===== src/rtl/mipi_rx_sequencer_if.sv =====
// PHY-side bundle of the MIPI receive sequencer: PLL lock and pixel framing in,
// D-PHY power/reset control out.
interface mipi_rx_sequencer_if;
  // No valid/ready handshake: fv_i/lv_i are level qualifiers sampled every clk_i
  // cycle with no backpressure. pd_dphy_o and rx_rst_n_o are registered levels.
  logic pll_lock_i;
  logic fv_i;
  logic lv_i;
  logic pd_dphy_o;
  logic rx_rst_n_o;

  modport master (
    input  pll_lock_i, fv_i, lv_i,
    output pd_dphy_o, rx_rst_n_o
  );

  modport slave (
    output pll_lock_i, fv_i, lv_i,
    input  pd_dphy_o, rx_rst_n_o
  );
endinterface


===== src/rtl/mipi_rx_sequencer.sv =====
// MIPI CSI-2 receive link sequencer: powers up the D-PHY, waits for PLL lock and
// the first frame, supervises frames and lines, and retries or faults on errors.
module mipi_rx_sequencer #(
  parameter int PWRUP_CYC = 16,
  parameter int LOCK_TO   = 4096,
  parameter int SYNC_TO   = 1000000,
  parameter int FRAME_TO  = 2000000,
  parameter int MAX_RETRY = 3,
  parameter int EXP_LINES = 0
) (
  input  logic                 clk_i,
  input  logic                 rst_i,
  input  logic                 enable_i,
  mipi_rx_sequencer_if.master  phy,
  output logic                 link_up_o,
  output logic                 fault_o,
  output logic [2:0]           state_o,
  output logic [1:0]           err_code_o,
  output logic [2:0]           retry_cnt_o,
  output logic [15:0]          frame_cnt_o,
  output logic [11:0]          lines_o,
  output logic                 line_err_o
);

  typedef enum logic [2:0] {
    S_OFF       = 3'd0,
    S_PWRUP     = 3'd1,
    S_WAIT_LOCK = 3'd2,
    S_WAIT_SYNC = 3'd3,
    S_RUN       = 3'd4,
    S_RETRY     = 3'd5,
    S_FAULT     = 3'd6
  } state_t;

  localparam logic [23:0] PWRUP_LAST = 24'(PWRUP_CYC - 1);
  localparam logic [23:0] LOCK_LAST  = 24'(LOCK_TO - 1);
  localparam logic [23:0] SYNC_LAST  = 24'(SYNC_TO - 1);
  localparam logic [23:0] FRAME_LAST = 24'(FRAME_TO - 1);
  localparam logic [2:0]  MAX_R      = 3'(MAX_RETRY);
  localparam logic [11:0] EXP_L      = 12'(EXP_LINES);

  state_t      state_q, state_d;
  logic [23:0] timer_q;
  logic        fv_q, lv_q;
  logic [1:0]  err_q, err_d;
  logic [2:0]  retry_q, retry_inc;
  logic [11:0] line_q, line_d, line_sat;
  logic        pd_q, rst_n_q, link_q, fault_q;
  logic [15:0] frame_q;
  logic [11:0] lines_q;
  logic        line_err_q;
  logic        fv_rise, fv_fall, lv_rise, frame_done;

  assign fv_rise = phy.fv_i & ~fv_q;
  assign fv_fall = ~phy.fv_i & fv_q;
  assign lv_rise = phy.lv_i & ~lv_q;

  assign retry_inc = (retry_q == 3'd7) ? 3'd7 : retry_q + 3'd1;
  assign line_sat  = (line_q == 12'hFFF) ? line_q : line_q + 12'd1;

  always_comb begin
    state_d = state_q;
    err_d   = err_q;
    case (state_q)
      S_OFF:       if (enable_i) state_d = S_PWRUP;
      S_PWRUP:     if (timer_q == PWRUP_LAST) state_d = S_WAIT_LOCK;
      S_WAIT_LOCK: begin
        if (phy.pll_lock_i) state_d = S_WAIT_SYNC;
        else if (timer_q == LOCK_LAST) begin
          state_d = S_FAULT;
          err_d   = 2'd1;
        end
      end
      S_WAIT_SYNC: begin
        // Lock loss is checked first so a coincident timeout reports code 3.
        if (!phy.pll_lock_i) begin
          state_d = S_RETRY;
          err_d   = 2'd3;
        end else if (fv_rise) state_d = S_RUN;
        else if (timer_q == SYNC_LAST) begin
          state_d = S_RETRY;
          err_d   = 2'd2;
        end
      end
      S_RUN: begin
        if (!phy.pll_lock_i) begin
          state_d = S_RETRY;
          err_d   = 2'd3;
        end else if (!phy.fv_i && !fv_fall && timer_q == FRAME_LAST) begin
          state_d = S_RETRY;
          err_d   = 2'd2;
        end
      end
      S_RETRY:     state_d = (retry_inc > MAX_R) ? S_FAULT : S_PWRUP;
      S_FAULT:     state_d = S_FAULT;
      default:     state_d = S_OFF;
    endcase
    if (!enable_i) state_d = S_OFF;
    if (state_d == S_OFF) err_d = 2'd0;
  end

  // An lv_i rise coincident with the fv_i fall still belongs to the closing frame.
  always_comb begin
    line_d = line_q;
    if (fv_rise) line_d = lv_rise ? 12'd1 : 12'd0;
    else if (lv_rise && (phy.fv_i || fv_q)) line_d = line_sat;
  end

  assign frame_done = (state_q == S_RUN) && (state_d == S_RUN) && fv_fall;

  always_ff @(posedge clk_i) begin
    if (rst_i) begin
      state_q    <= S_OFF;
      timer_q    <= 24'd0;
      fv_q       <= 1'b0;
      lv_q       <= 1'b0;
      err_q      <= 2'd0;
      retry_q    <= 3'd0;
      line_q     <= 12'd0;
      pd_q       <= 1'b1;
      rst_n_q    <= 1'b0;
      link_q     <= 1'b0;
      fault_q    <= 1'b0;
      frame_q    <= 16'd0;
      lines_q    <= 12'd0;
      line_err_q <= 1'b0;
    end else begin
      state_q <= state_d;
      fv_q    <= phy.fv_i;
      lv_q    <= phy.lv_i;
      err_q   <= err_d;
      line_q  <= line_d;

      if (state_d != state_q) timer_q <= 24'd0;
      else if (state_q == S_RUN && fv_fall) timer_q <= 24'd0;
      else if (timer_q != 24'hFFFFFF) timer_q <= timer_q + 24'd1;

      if (state_d == S_OFF) retry_q <= 3'd0;
      else if (state_q == S_RETRY) retry_q <= retry_inc;

      // Control outputs follow state_d so they move on the same edge as state_o.
      pd_q    <= (state_d == S_OFF) || (state_d == S_RETRY) || (state_d == S_FAULT);
      rst_n_q <= (state_d == S_WAIT_SYNC) || (state_d == S_RUN);
      link_q  <= (state_d == S_RUN);
      fault_q <= (state_d == S_FAULT);

      if (frame_done) begin
        lines_q <= line_d;
        frame_q <= frame_q + 16'd1;
      end

      if (state_d == S_OFF) line_err_q <= 1'b0;
      else if (frame_done && EXP_LINES != 0 && line_d != EXP_L) line_err_q <= 1'b1;
    end
  end

  assign phy.pd_dphy_o  = pd_q;
  assign phy.rx_rst_n_o = rst_n_q;
  assign link_up_o      = link_q;
  assign fault_o        = fault_q;
  assign state_o        = state_q;
  assign err_code_o     = err_q;
  assign retry_cnt_o    = retry_q;
  assign frame_cnt_o    = frame_q;
  assign lines_o        = lines_q;
  assign line_err_o     = line_err_q;

endmodule


===== src/flat_wrapper.sv =====
// flat-port wrapper written by rule: the top's interface ports become plain ports
module mipi_rx_sequencer_flat 
#(
  parameter int PWRUP_CYC = 16,
  parameter int LOCK_TO   = 4096,
  parameter int SYNC_TO   = 1000000,
  parameter int FRAME_TO  = 2000000,
  parameter int MAX_RETRY = 3,
  parameter int EXP_LINES = 0
)
  (clk_i, rst_i, enable_i, link_up_o, fault_o, state_o, err_code_o, retry_cnt_o, frame_cnt_o, lines_o, line_err_o, phy_pll_lock_i, phy_fv_i, phy_lv_i, phy_pd_dphy_o, phy_rx_rst_n_o);
  mipi_rx_sequencer_if phy_i ();
  input  logic clk_i;
  input  logic rst_i;
  input  logic enable_i;
  output logic link_up_o;
  output logic fault_o;
  output logic [2:0] state_o;
  output logic [1:0] err_code_o;
  output logic [2:0] retry_cnt_o;
  output logic [15:0] frame_cnt_o;
  output logic [11:0] lines_o;
  output logic line_err_o;
  input wire logic [$bits(phy_i.pll_lock_i)-1:0] phy_pll_lock_i;
  input wire logic [$bits(phy_i.fv_i)-1:0] phy_fv_i;
  input wire logic [$bits(phy_i.lv_i)-1:0] phy_lv_i;
  output wire logic [$bits(phy_i.pd_dphy_o)-1:0] phy_pd_dphy_o;
  output wire logic [$bits(phy_i.rx_rst_n_o)-1:0] phy_rx_rst_n_o;
  assign phy_i.pll_lock_i = phy_pll_lock_i;
  assign phy_i.fv_i = phy_fv_i;
  assign phy_i.lv_i = phy_lv_i;
  assign phy_pd_dphy_o = phy_i.pd_dphy_o;
  assign phy_rx_rst_n_o = phy_i.rx_rst_n_o;
  mipi_rx_sequencer #(.PWRUP_CYC(PWRUP_CYC), .LOCK_TO(LOCK_TO), .SYNC_TO(SYNC_TO), .FRAME_TO(FRAME_TO), .MAX_RETRY(MAX_RETRY), .EXP_LINES(EXP_LINES)) u_core (.clk_i(clk_i), .rst_i(rst_i), .enable_i(enable_i), .phy(phy_i), .link_up_o(link_up_o), .fault_o(fault_o), .state_o(state_o), .err_code_o(err_code_o), .retry_cnt_o(retry_cnt_o), .frame_cnt_o(frame_cnt_o), .lines_o(lines_o), .line_err_o(line_err_o));
endmodule

===== config.mk =====
export PLATFORM = asap7
export DESIGN_NAME = mipi_rx_sequencer_flat
export DESIGN_NICKNAME = d
export VERILOG_FILES = /design/src/rtl/mipi_rx_sequencer_if.sv /design/src/rtl/mipi_rx_sequencer.sv /design/src/flat_wrapper.sv
export SDC_FILE = /design/constraint.sdc
export NUM_CORES = 1
export LEC_CHECK = 0
export BUFFER_PORTS_ARGS = -buffer_cell BUFx3_ASAP7_75t_R
export CAP_MARGIN = 15
export CORE_MARGIN = 1.5
export CORE_UTILIZATION = 45
export CORNER = BC
export DETAILED_ROUTE_END_ITERATION = 10
export PLACE_DENSITY = 0.63
export SYNTH_ARGS = -nofsm -noshare
export SYNTH_HDL_FRONTEND = slang
export SYNTH_SLANG_ARGS = --single-unit

===== constraint.sdc =====
# times in ps, capacitances in fF
create_clock -name clk_i -period 400 [get_ports clk_i]
set_input_delay 40 -clock clk_i [delete_from_list [all_inputs] [get_ports clk_i]]
set_output_delay 40 -clock clk_i [all_outputs]
set_load 0.5 [all_outputs]

==> results.yml, run 1 <==
timing:
  period_needed_ps: 308.8
  max_slew_margin_pct: 64.99
  finalHoldViolations: 0
  maxClockFrequency_ghz: 3.238
  skew_ps: 3.366
  unrepaired_setup_endpoints_after_global_routing: "false"
  setup_violations: 0
  final_critical_path_setup_slack_ps: 91.21
  hold-worst-slack_ps: 3.789
  final_worst_path_cycle_share_pct: 77.20
  maxSlewViolCount: 0
  tightest_slew_ps: 112.0
  setup_total_negative_slack_ps: 0
synth:
  mappedNetlistNets: 473
  synth.yosys.warnings: 1
  share_of_the_yosys_chip_area_belonging_to_registers_pct: 38.10
  yosysUniqueCellTypes: 38
  syn_avg_cell_area_sq_um: 0.1278
  synthArstFlopShare_pct: 0
  synth-seq-cells: 78
  post_synth_inst_count: 467
  synth_top_flop_cell: "DFFHQNx1_ASAP7_75t_R"
  syn-cell-area_sq_um: 59.71
hold_path:
  hold-path-cell-count: 2
  min-delay-path-class: "in2reg"
layout:
  design.final.nets: 510
  fillers: 671
  sequential_cell_area_sq_um: 22.74
  multi_input_area_sq_um: 32.79
  final_core_util_pct: 50.74
  area_delta_synth_final_pct: 10.84
  final_layout_size_suffix_gt1_share_pct: 27.36
  instances_no_fill: 592
  antenna_cells: 0
  final_instance_area_sq_um: 66.18
detailed_routing:
  drt_first_pass_iters: 3
  num_vias: 4128
  postRouteWirelength_um: 1092
  via_per_inst: 6.973
  post-route-drc-count: 0
  detail_route.iter0.violations: 113
  detail_route.wl_per_cell_um: 1.845
  ant_nets: 0
clock_tree:
  clock_tree.buffer_depth: 2
  cts_max_level: 3
  cts.sink_count: 78
  post-cts-setup-buffers: 0
  clkTransAtPathRegs_ps: 18
  ctsRootBufferMaster: "BUFx4_ASAP7_75t_R"
  worstSkewPairLatency_ps: 48
  num_cts_buffers: 9
  tritoncts: "done"
placement:
  place_hpwl_um: 812.3
  globalplace.congestion: 0.5533
  port_buffers: 45
  detailed_place.area_sq_um: 64.55
  placedCellCount: 576
  post-place-ws_ps: 89.65
job:
  max-cap-violations: 0
setup_path:
  setup.worst_path.class: "reg2reg"
  critical_path.max_fanout: 19
  timing.reg2reg.worst_path_depth: 7
  setup.reg_to_reg.worst_slack_ps: 91
  endpoint_kind: "register"
  worstPathArrival_ps: 349
  crit_required_ps: 440
  setup.worst_path.start_class: "register"
global_route:
  grt_start_max_net_pins: 27
  gr-total-overflow: 0
  grt_first_pass_wirelength_um: 1801
  grtUsageTotal_pct: 6.501
  grt_pass1_vias: 3892
power_and_ir_drop:
  total_power_mw: 0.5059
  power.density_mw_per_mm2: 7644
  vdd_drop_max_mv: 2.448
  p_leak_nw: 41.81
run_status:
  status: "finished, final reports clean"
floorplanning:
  std_cell_rows: 42
  core_area_sq_um: 130.4
  die_area_sq_um: 210.8
  die_y_um: 14.52
  ios: 47
  initial_core_util_pct: 45.77
  dieWidth_um: 14.52
-- worst max-delay path, cell delays in order, from the launching register on --
cell and delay, ps:
DFFHQNx1_ASAP7_75t_R 55, AND5x2_ASAP7_75t_R 34, AND4x2_ASAP7_75t_R 31, AND4x2_ASAP7_75t_R 35, AO211x2_ASAP7_75t_R 26, AND4x1_ASAP7_75t_R 66, AO31x2_ASAP7_75t_R 29, AND3x2_ASAP7_75t_R 20
-- cell type report --
cell class	count	share of cell area [%]
multi-input combinational	310	49.55
sequential	78	34.37
inverter	57	3.767
clock buffer	12	2.027
tap	84	3.701
tie	1	0.06609
clock inverter	3	0.3305
timing repair buffer	47	6.191
-- cell usage after synthesis, types with 7 or more instances --
| master | number | share of area (%) |
|---|---|---|
| DFFHQNx1_ASAP7_75t_R | 78 | 38 |
| AND3x1_ASAP7_75t_R | 59 | 8.6 |
| INVx1_ASAP7_75t_R | 57 | 4.2 |
| OR3x1_ASAP7_75t_R | 26 | 3.8 |
| AO21x1_ASAP7_75t_R | 25 | 3.7 |
| NOR2x1_ASAP7_75t_R | 24 | 3.5 |
| OR4x1_ASAP7_75t_R | 22 | 3.8 |
| NAND2x1_ASAP7_75t_R | 21 | 3.1 |
| AND4x1_ASAP7_75t_R | 18 | 3.1 |
| BUFx2_ASAP7_75t_R | 18 | 2.2 |
| AND2x2_ASAP7_75t_R | 17 | 2.5 |
| OR2x2_ASAP7_75t_R | 17 | 2.5 |
| OAI21x1_ASAP7_75t_R | 11 | 2.1 |
| XOR2x2_ASAP7_75t_R | 11 | 3.0 |
| XNOR2x2_ASAP7_75t_R | 9 | 2.4 |
| OR5x1_ASAP7_75t_R | 7 | 1.4 |
-- placed cells by master (no fill, tap or decap), drive strengths merged, types with 7 or more instances in the layout --
cell,n
OAI21,11
DFFHQN,78
OR2,17
XOR2,11
NAND2,21
XNOR2,9
OR4,23
AND3,60
AO21,25
NOR2,24
AND2,17
AND4,20
BUF,59
INV,60
OR5,7
OR3,26
-- final timing paths --
path	end	startpoint
max	u_core.frame_cnt_o[8]$_SDFFE_PP0P_	u_core.timer_q[12]$_SDFFE_PP0P_
min reg2reg	u_core.retry_cnt_o[2]$_SDFFE_PP0P_	u_core.retry_cnt_o[2]$_SDFFE_PP0P_
min	u_core.lv_q$_SDFF_PP0_	phy_lv_i
max reg2reg	u_core.frame_cnt_o[8]$_SDFFE_PP0P_	u_core.timer_q[12]$_SDFFE_PP0P_
-- state kept, by name, summed over array words and instances (netlist names) --
register and count:
u_core.phy.rx_rst_n_o 1, u_core.lines_o 12, u_core.link_up_o 1, u_core.state_o 3, u_core.line_q 12, u_core.fault_o 1
u_core.fv_q 1, u_core.timer_q 24, u_core.err_code_o 2, u_core.frame_cnt_o 16, u_core.lv_q 1, u_core.retry_cnt_o 3
u_core.phy.pd_dphy_o 1
-- layer usage --
metal	track usage (%)	vias to the layer above	wire length [um]
M4	1.822	44	51
M2	13.93	2214	447
M1	-	1702	-
M3	13.20	168	550
M7	0	-	0
M5	2.631	0	43
M6	0	0	0
-- repair_timing --
item                      CTS  global route
hold buffers                1             0
gates resized for setup     0             0
hold endpoints to repair    1             0
-- kinds of logic after synthesis --
kind of cell	synth area share [%]
AND/OR/NAND/NOR	35.34
flip-flops	38.10
buffers and inverters	6.911
AO/OA/AOI/OAI	14.21
XOR/XNOR	5.372
other	0.07326
-- where the power goes --
part	internal [mW]	switching, mW
logic	0.00890	0.0144
registers	0.294	0.00231
clock network	0.0835	0.102
(Power assumes the default switching activity.)
==> run 2: changes to the inputs <==
- ABC_AREA: default -> 1
- PLACE_DENSITY: 0.63 -> 0.65
- clock period: 400 -> 260 ps (I/O delays scaled with it)
==> results.yml, run 2 <==
floorplanning:
  core_area_sq_um: 170.8
  dieWidth_um: 16.21
  initial_core_util_pct: 46.02
  die_y_um: 16.21
  die_area_sq_um: 262.9
  ios: 47
  std_cell_rows: 48
setup_path:
  setup.worst_path.start_class: "register"
  endpoint_kind: "register"
  critical_path.max_fanout: 5
  setup.worst_path.class: "reg2reg"
  cells_along_the_critical_path: "NAND2x1, NOR2x1, AND2x2, INVx1, NOR2x1, AOI21x1, AOI21x1, XOR2x2, NAND2x2, BUFx3, NOR3x1"
  critical_path.slowest_cell: "DFFHQNx2_ASAP7_75t_R"
  slowest_delay_ps: 53
  crit_required_ps: 297
  worstPathArrival_ps: 288
run_status:
  status: "finished, final reports clean"
global_route:
  grt_first_pass_wirelength_um: 2224
  grt_start_max_net_pins: 22
  gr-total-overflow: 0
  grtUsageTotal_pct: 6.426
  grt_pass1_vias: 4860
placement:
  detailed_place.area_sq_um: 85.70
  globalplace.congestion: 0.5522
  port_buffers: 45
  post-place-ws_ps: 6.209
  place_hpwl_um: 1066
synth:
  synth_top_flop_cell: "DFFHQNx1_ASAP7_75t_R"
  synthArstFlopShare_pct: 0
  yosysUniqueCellTypes: 32
  syn-cell-area_sq_um: 78.59
  yosys.cell_count.top_type: "INVx1_ASAP7_75t_R"
  mappedNetlistNets: 641
  synth-seq-cells: 78
  yosysTopAreaCellShare_pct: 28.94
  post_synth_main_area_contributors: "DFFHQNx1_ASAP7_75t_R, NAND2x1_ASAP7_75t_R, NOR2x1_ASAP7_75t_R"
  share_of_the_yosys_chip_area_belonging_to_registers_pct: 28.94
  synth_area_leader_cell: "DFFHQNx1_ASAP7_75t_R"
  post_synth_inst_count: 635
  synth.yosys.warnings: 1
  post_synth_most_frequent_cells: "INVx1_ASAP7_75t_R, NAND2x1_ASAP7_75t_R, NOR2x1_ASAP7_75t_R"
  syn_avg_cell_area_sq_um: 0.1238
power_and_ir_drop:
  p_leak_nw: 59.80
  total_power_mw: 0.9976
  power.density_mw_per_mm2: 11120
  vdd_drop_max_mv: 3.572
detailed_routing:
  detail_route.wl_per_cell_um: 1.658
  ant_nets: 0
  detail_route.wirelength.m2_um: 584
  post-route-drc-count: 0
  via_per_inst: 6.174
  postRouteWirelength_um: 1345
  wl_m3_um: 670
  wl_m4_um: 65
  num_vias: 5007
  drt_first_pass_iters: 4
  detail_route.iter0.violations: 54
timing:
  setup_total_negative_slack_ps: 0
  max_slew_margin_pct: 76.04
  finalHoldViolations: 0
  final_worst_path_cycle_share_pct: 96.63
  maxSlewViolCount: 0
  tightest_slew_ps: 76.67
  setup_violations: 0
  final_critical_path_setup_slack_ps: 8.774
  skew_ps: 3.821
  period_needed_ps: 251.2
  maxClockFrequency_ghz: 3.980
clock_tree:
  num_cts_buffers: 9
  cts.sink_count: 78
  clkTransAtPathRegs_ps: 20
  clock_tree.buffer_depth: 2
  worstSkewPairLatency_ps: 49
  tritoncts: "done"
  cts_max_level: 3
  ctsRootBufferMaster: "BUFx4_ASAP7_75t_R"
hold_path:
  min-delay-path-class: "in2reg"
job:
  max-cap-violations: 0
layout:
  design.final.nets: 716
  largest_register_ff_count: 24
  most_frequent_cells_in_the_layout: "INVx1_ASAP7_75t_R, NAND2x1_ASAP7_75t_R, BUFx3_ASAP7_75t_R"
  area_delta_synth_final_pct: 14.12
  layout_commonest_cell: "INVx1_ASAP7_75t_R"
  final_instance_area_sq_um: 89.68
  largest_register: "u_core.timer_q"
  antenna_cells: 0
  final_layout_size_suffix_gt1_share_pct: 31.61
==> run 2: report_power, final <==
group	leakage [nW]	switching (mW)	internal, mW	total, mW
Sequential	13.0	0.00289	0.452	0.455
Clock	2.55	0.181	0.277	0.458
Combinational	44.3	0.0544	0.0295	0.0840
Total	59.8	0.238	0.759	0.998
==> run 2: worst paths after layout <==
path                                  endpoint  cells past startpoint                              start  slack (ps)
max            u_core.timer_q[23]$_SDFFE_PP0P_                     11    u_core.timer_q[18]$_SDFFE_PP0P_           9
max reg2reg    u_core.timer_q[23]$_SDFFE_PP0P_                     11    u_core.timer_q[18]$_SDFFE_PP0P_           9
min reg2reg  u_core.err_code_o[1]$_SDFFE_PP0P_                      2  u_core.err_code_o[1]$_SDFFE_PP0P_          46
min                     u_core.fv_q$_SDFF_PP0_                      4                           phy_fv_i           6
==> run 2: critical path: cells and delay by family (launching register included) <==
family / cells / cell delay [ps]
simple gates: 6 / 87
flops: 1 / 53
buf+inv: 2 / 35
compound gates: 2 / 32
xor+xnor: 1 / 29
==> run 2: final cells by class <==
| cell class | instances | area, sq um |
|---|---|---|
| repair buffers | 90 | 8.004 |
| inverters | 99 | 4.447 |
| tie cells | 1 | 0.04374 |
| well taps | 96 | 2.799 |
| flip-flops and latches | 78 | 22.79 |
| clock buffers | 14 | 2.581 |
| multi-input cells | 431 | 48.60 |
| fillers | 910 | 81.08 |
| clock inverters | 2 | 0.4228 |
==> run 2: stage by stage <==
stage | hold WS [ps] | cells | util [%]
2_1_floorplan | 28.15 | 635 | -
3_3_place_gp | 41.40 | 784 | 50.19
3_5_place_dp | 41.31 | 784 | 50.19
4_1_cts | 3.768 | 805 | 52.16
5_1_grt | 4.408 | 811 | 52.52
6_report | 5.954 | 811 | 52.52
==> run 2: cell families (layout without fill, tap and decap cells) <==
kind of cell           after synthesis  count (layout)  share of synthesized area (%)
AO/OA/AOI/OAI                       89              89                          12.62
XOR/XNOR                            33              33                          6.735
buffers and inverters              125             205                          9.165
flip-flops                          78              78                          28.94
other                                1               1                        0.05566
AND/OR/NAND/NOR                    309             309                          42.49
==> run 2: timing repair <==
| action | 4_1_cts | 5_1_grt |
|---|---|---|
| hold endpoints to repair | 3 | 0 |
| gates resized for setup | 0 | 5 |
| endpoints found under the setup margin | 0 | 37 |
| hold buffers | 5 | 0 |
| setup buffers | 0 | 6 |
==> run 2: layer usage <==
| metal | vias to the layer above | part of all wire (%) | track usage [%] |
|---|---|---|---|
| M4 | 32 | 4.8 | 1.533 |
| M3 | 168 | 50 | 13.14 |
| M6 | 0 | 0 | 0 |
| M7 | - | 0 | 0 |
| M2 | 2701 | 43 | 14.65 |
| M5 | 0 | 1.9 | 1.755 |
| M1 | 2106 | - | - |
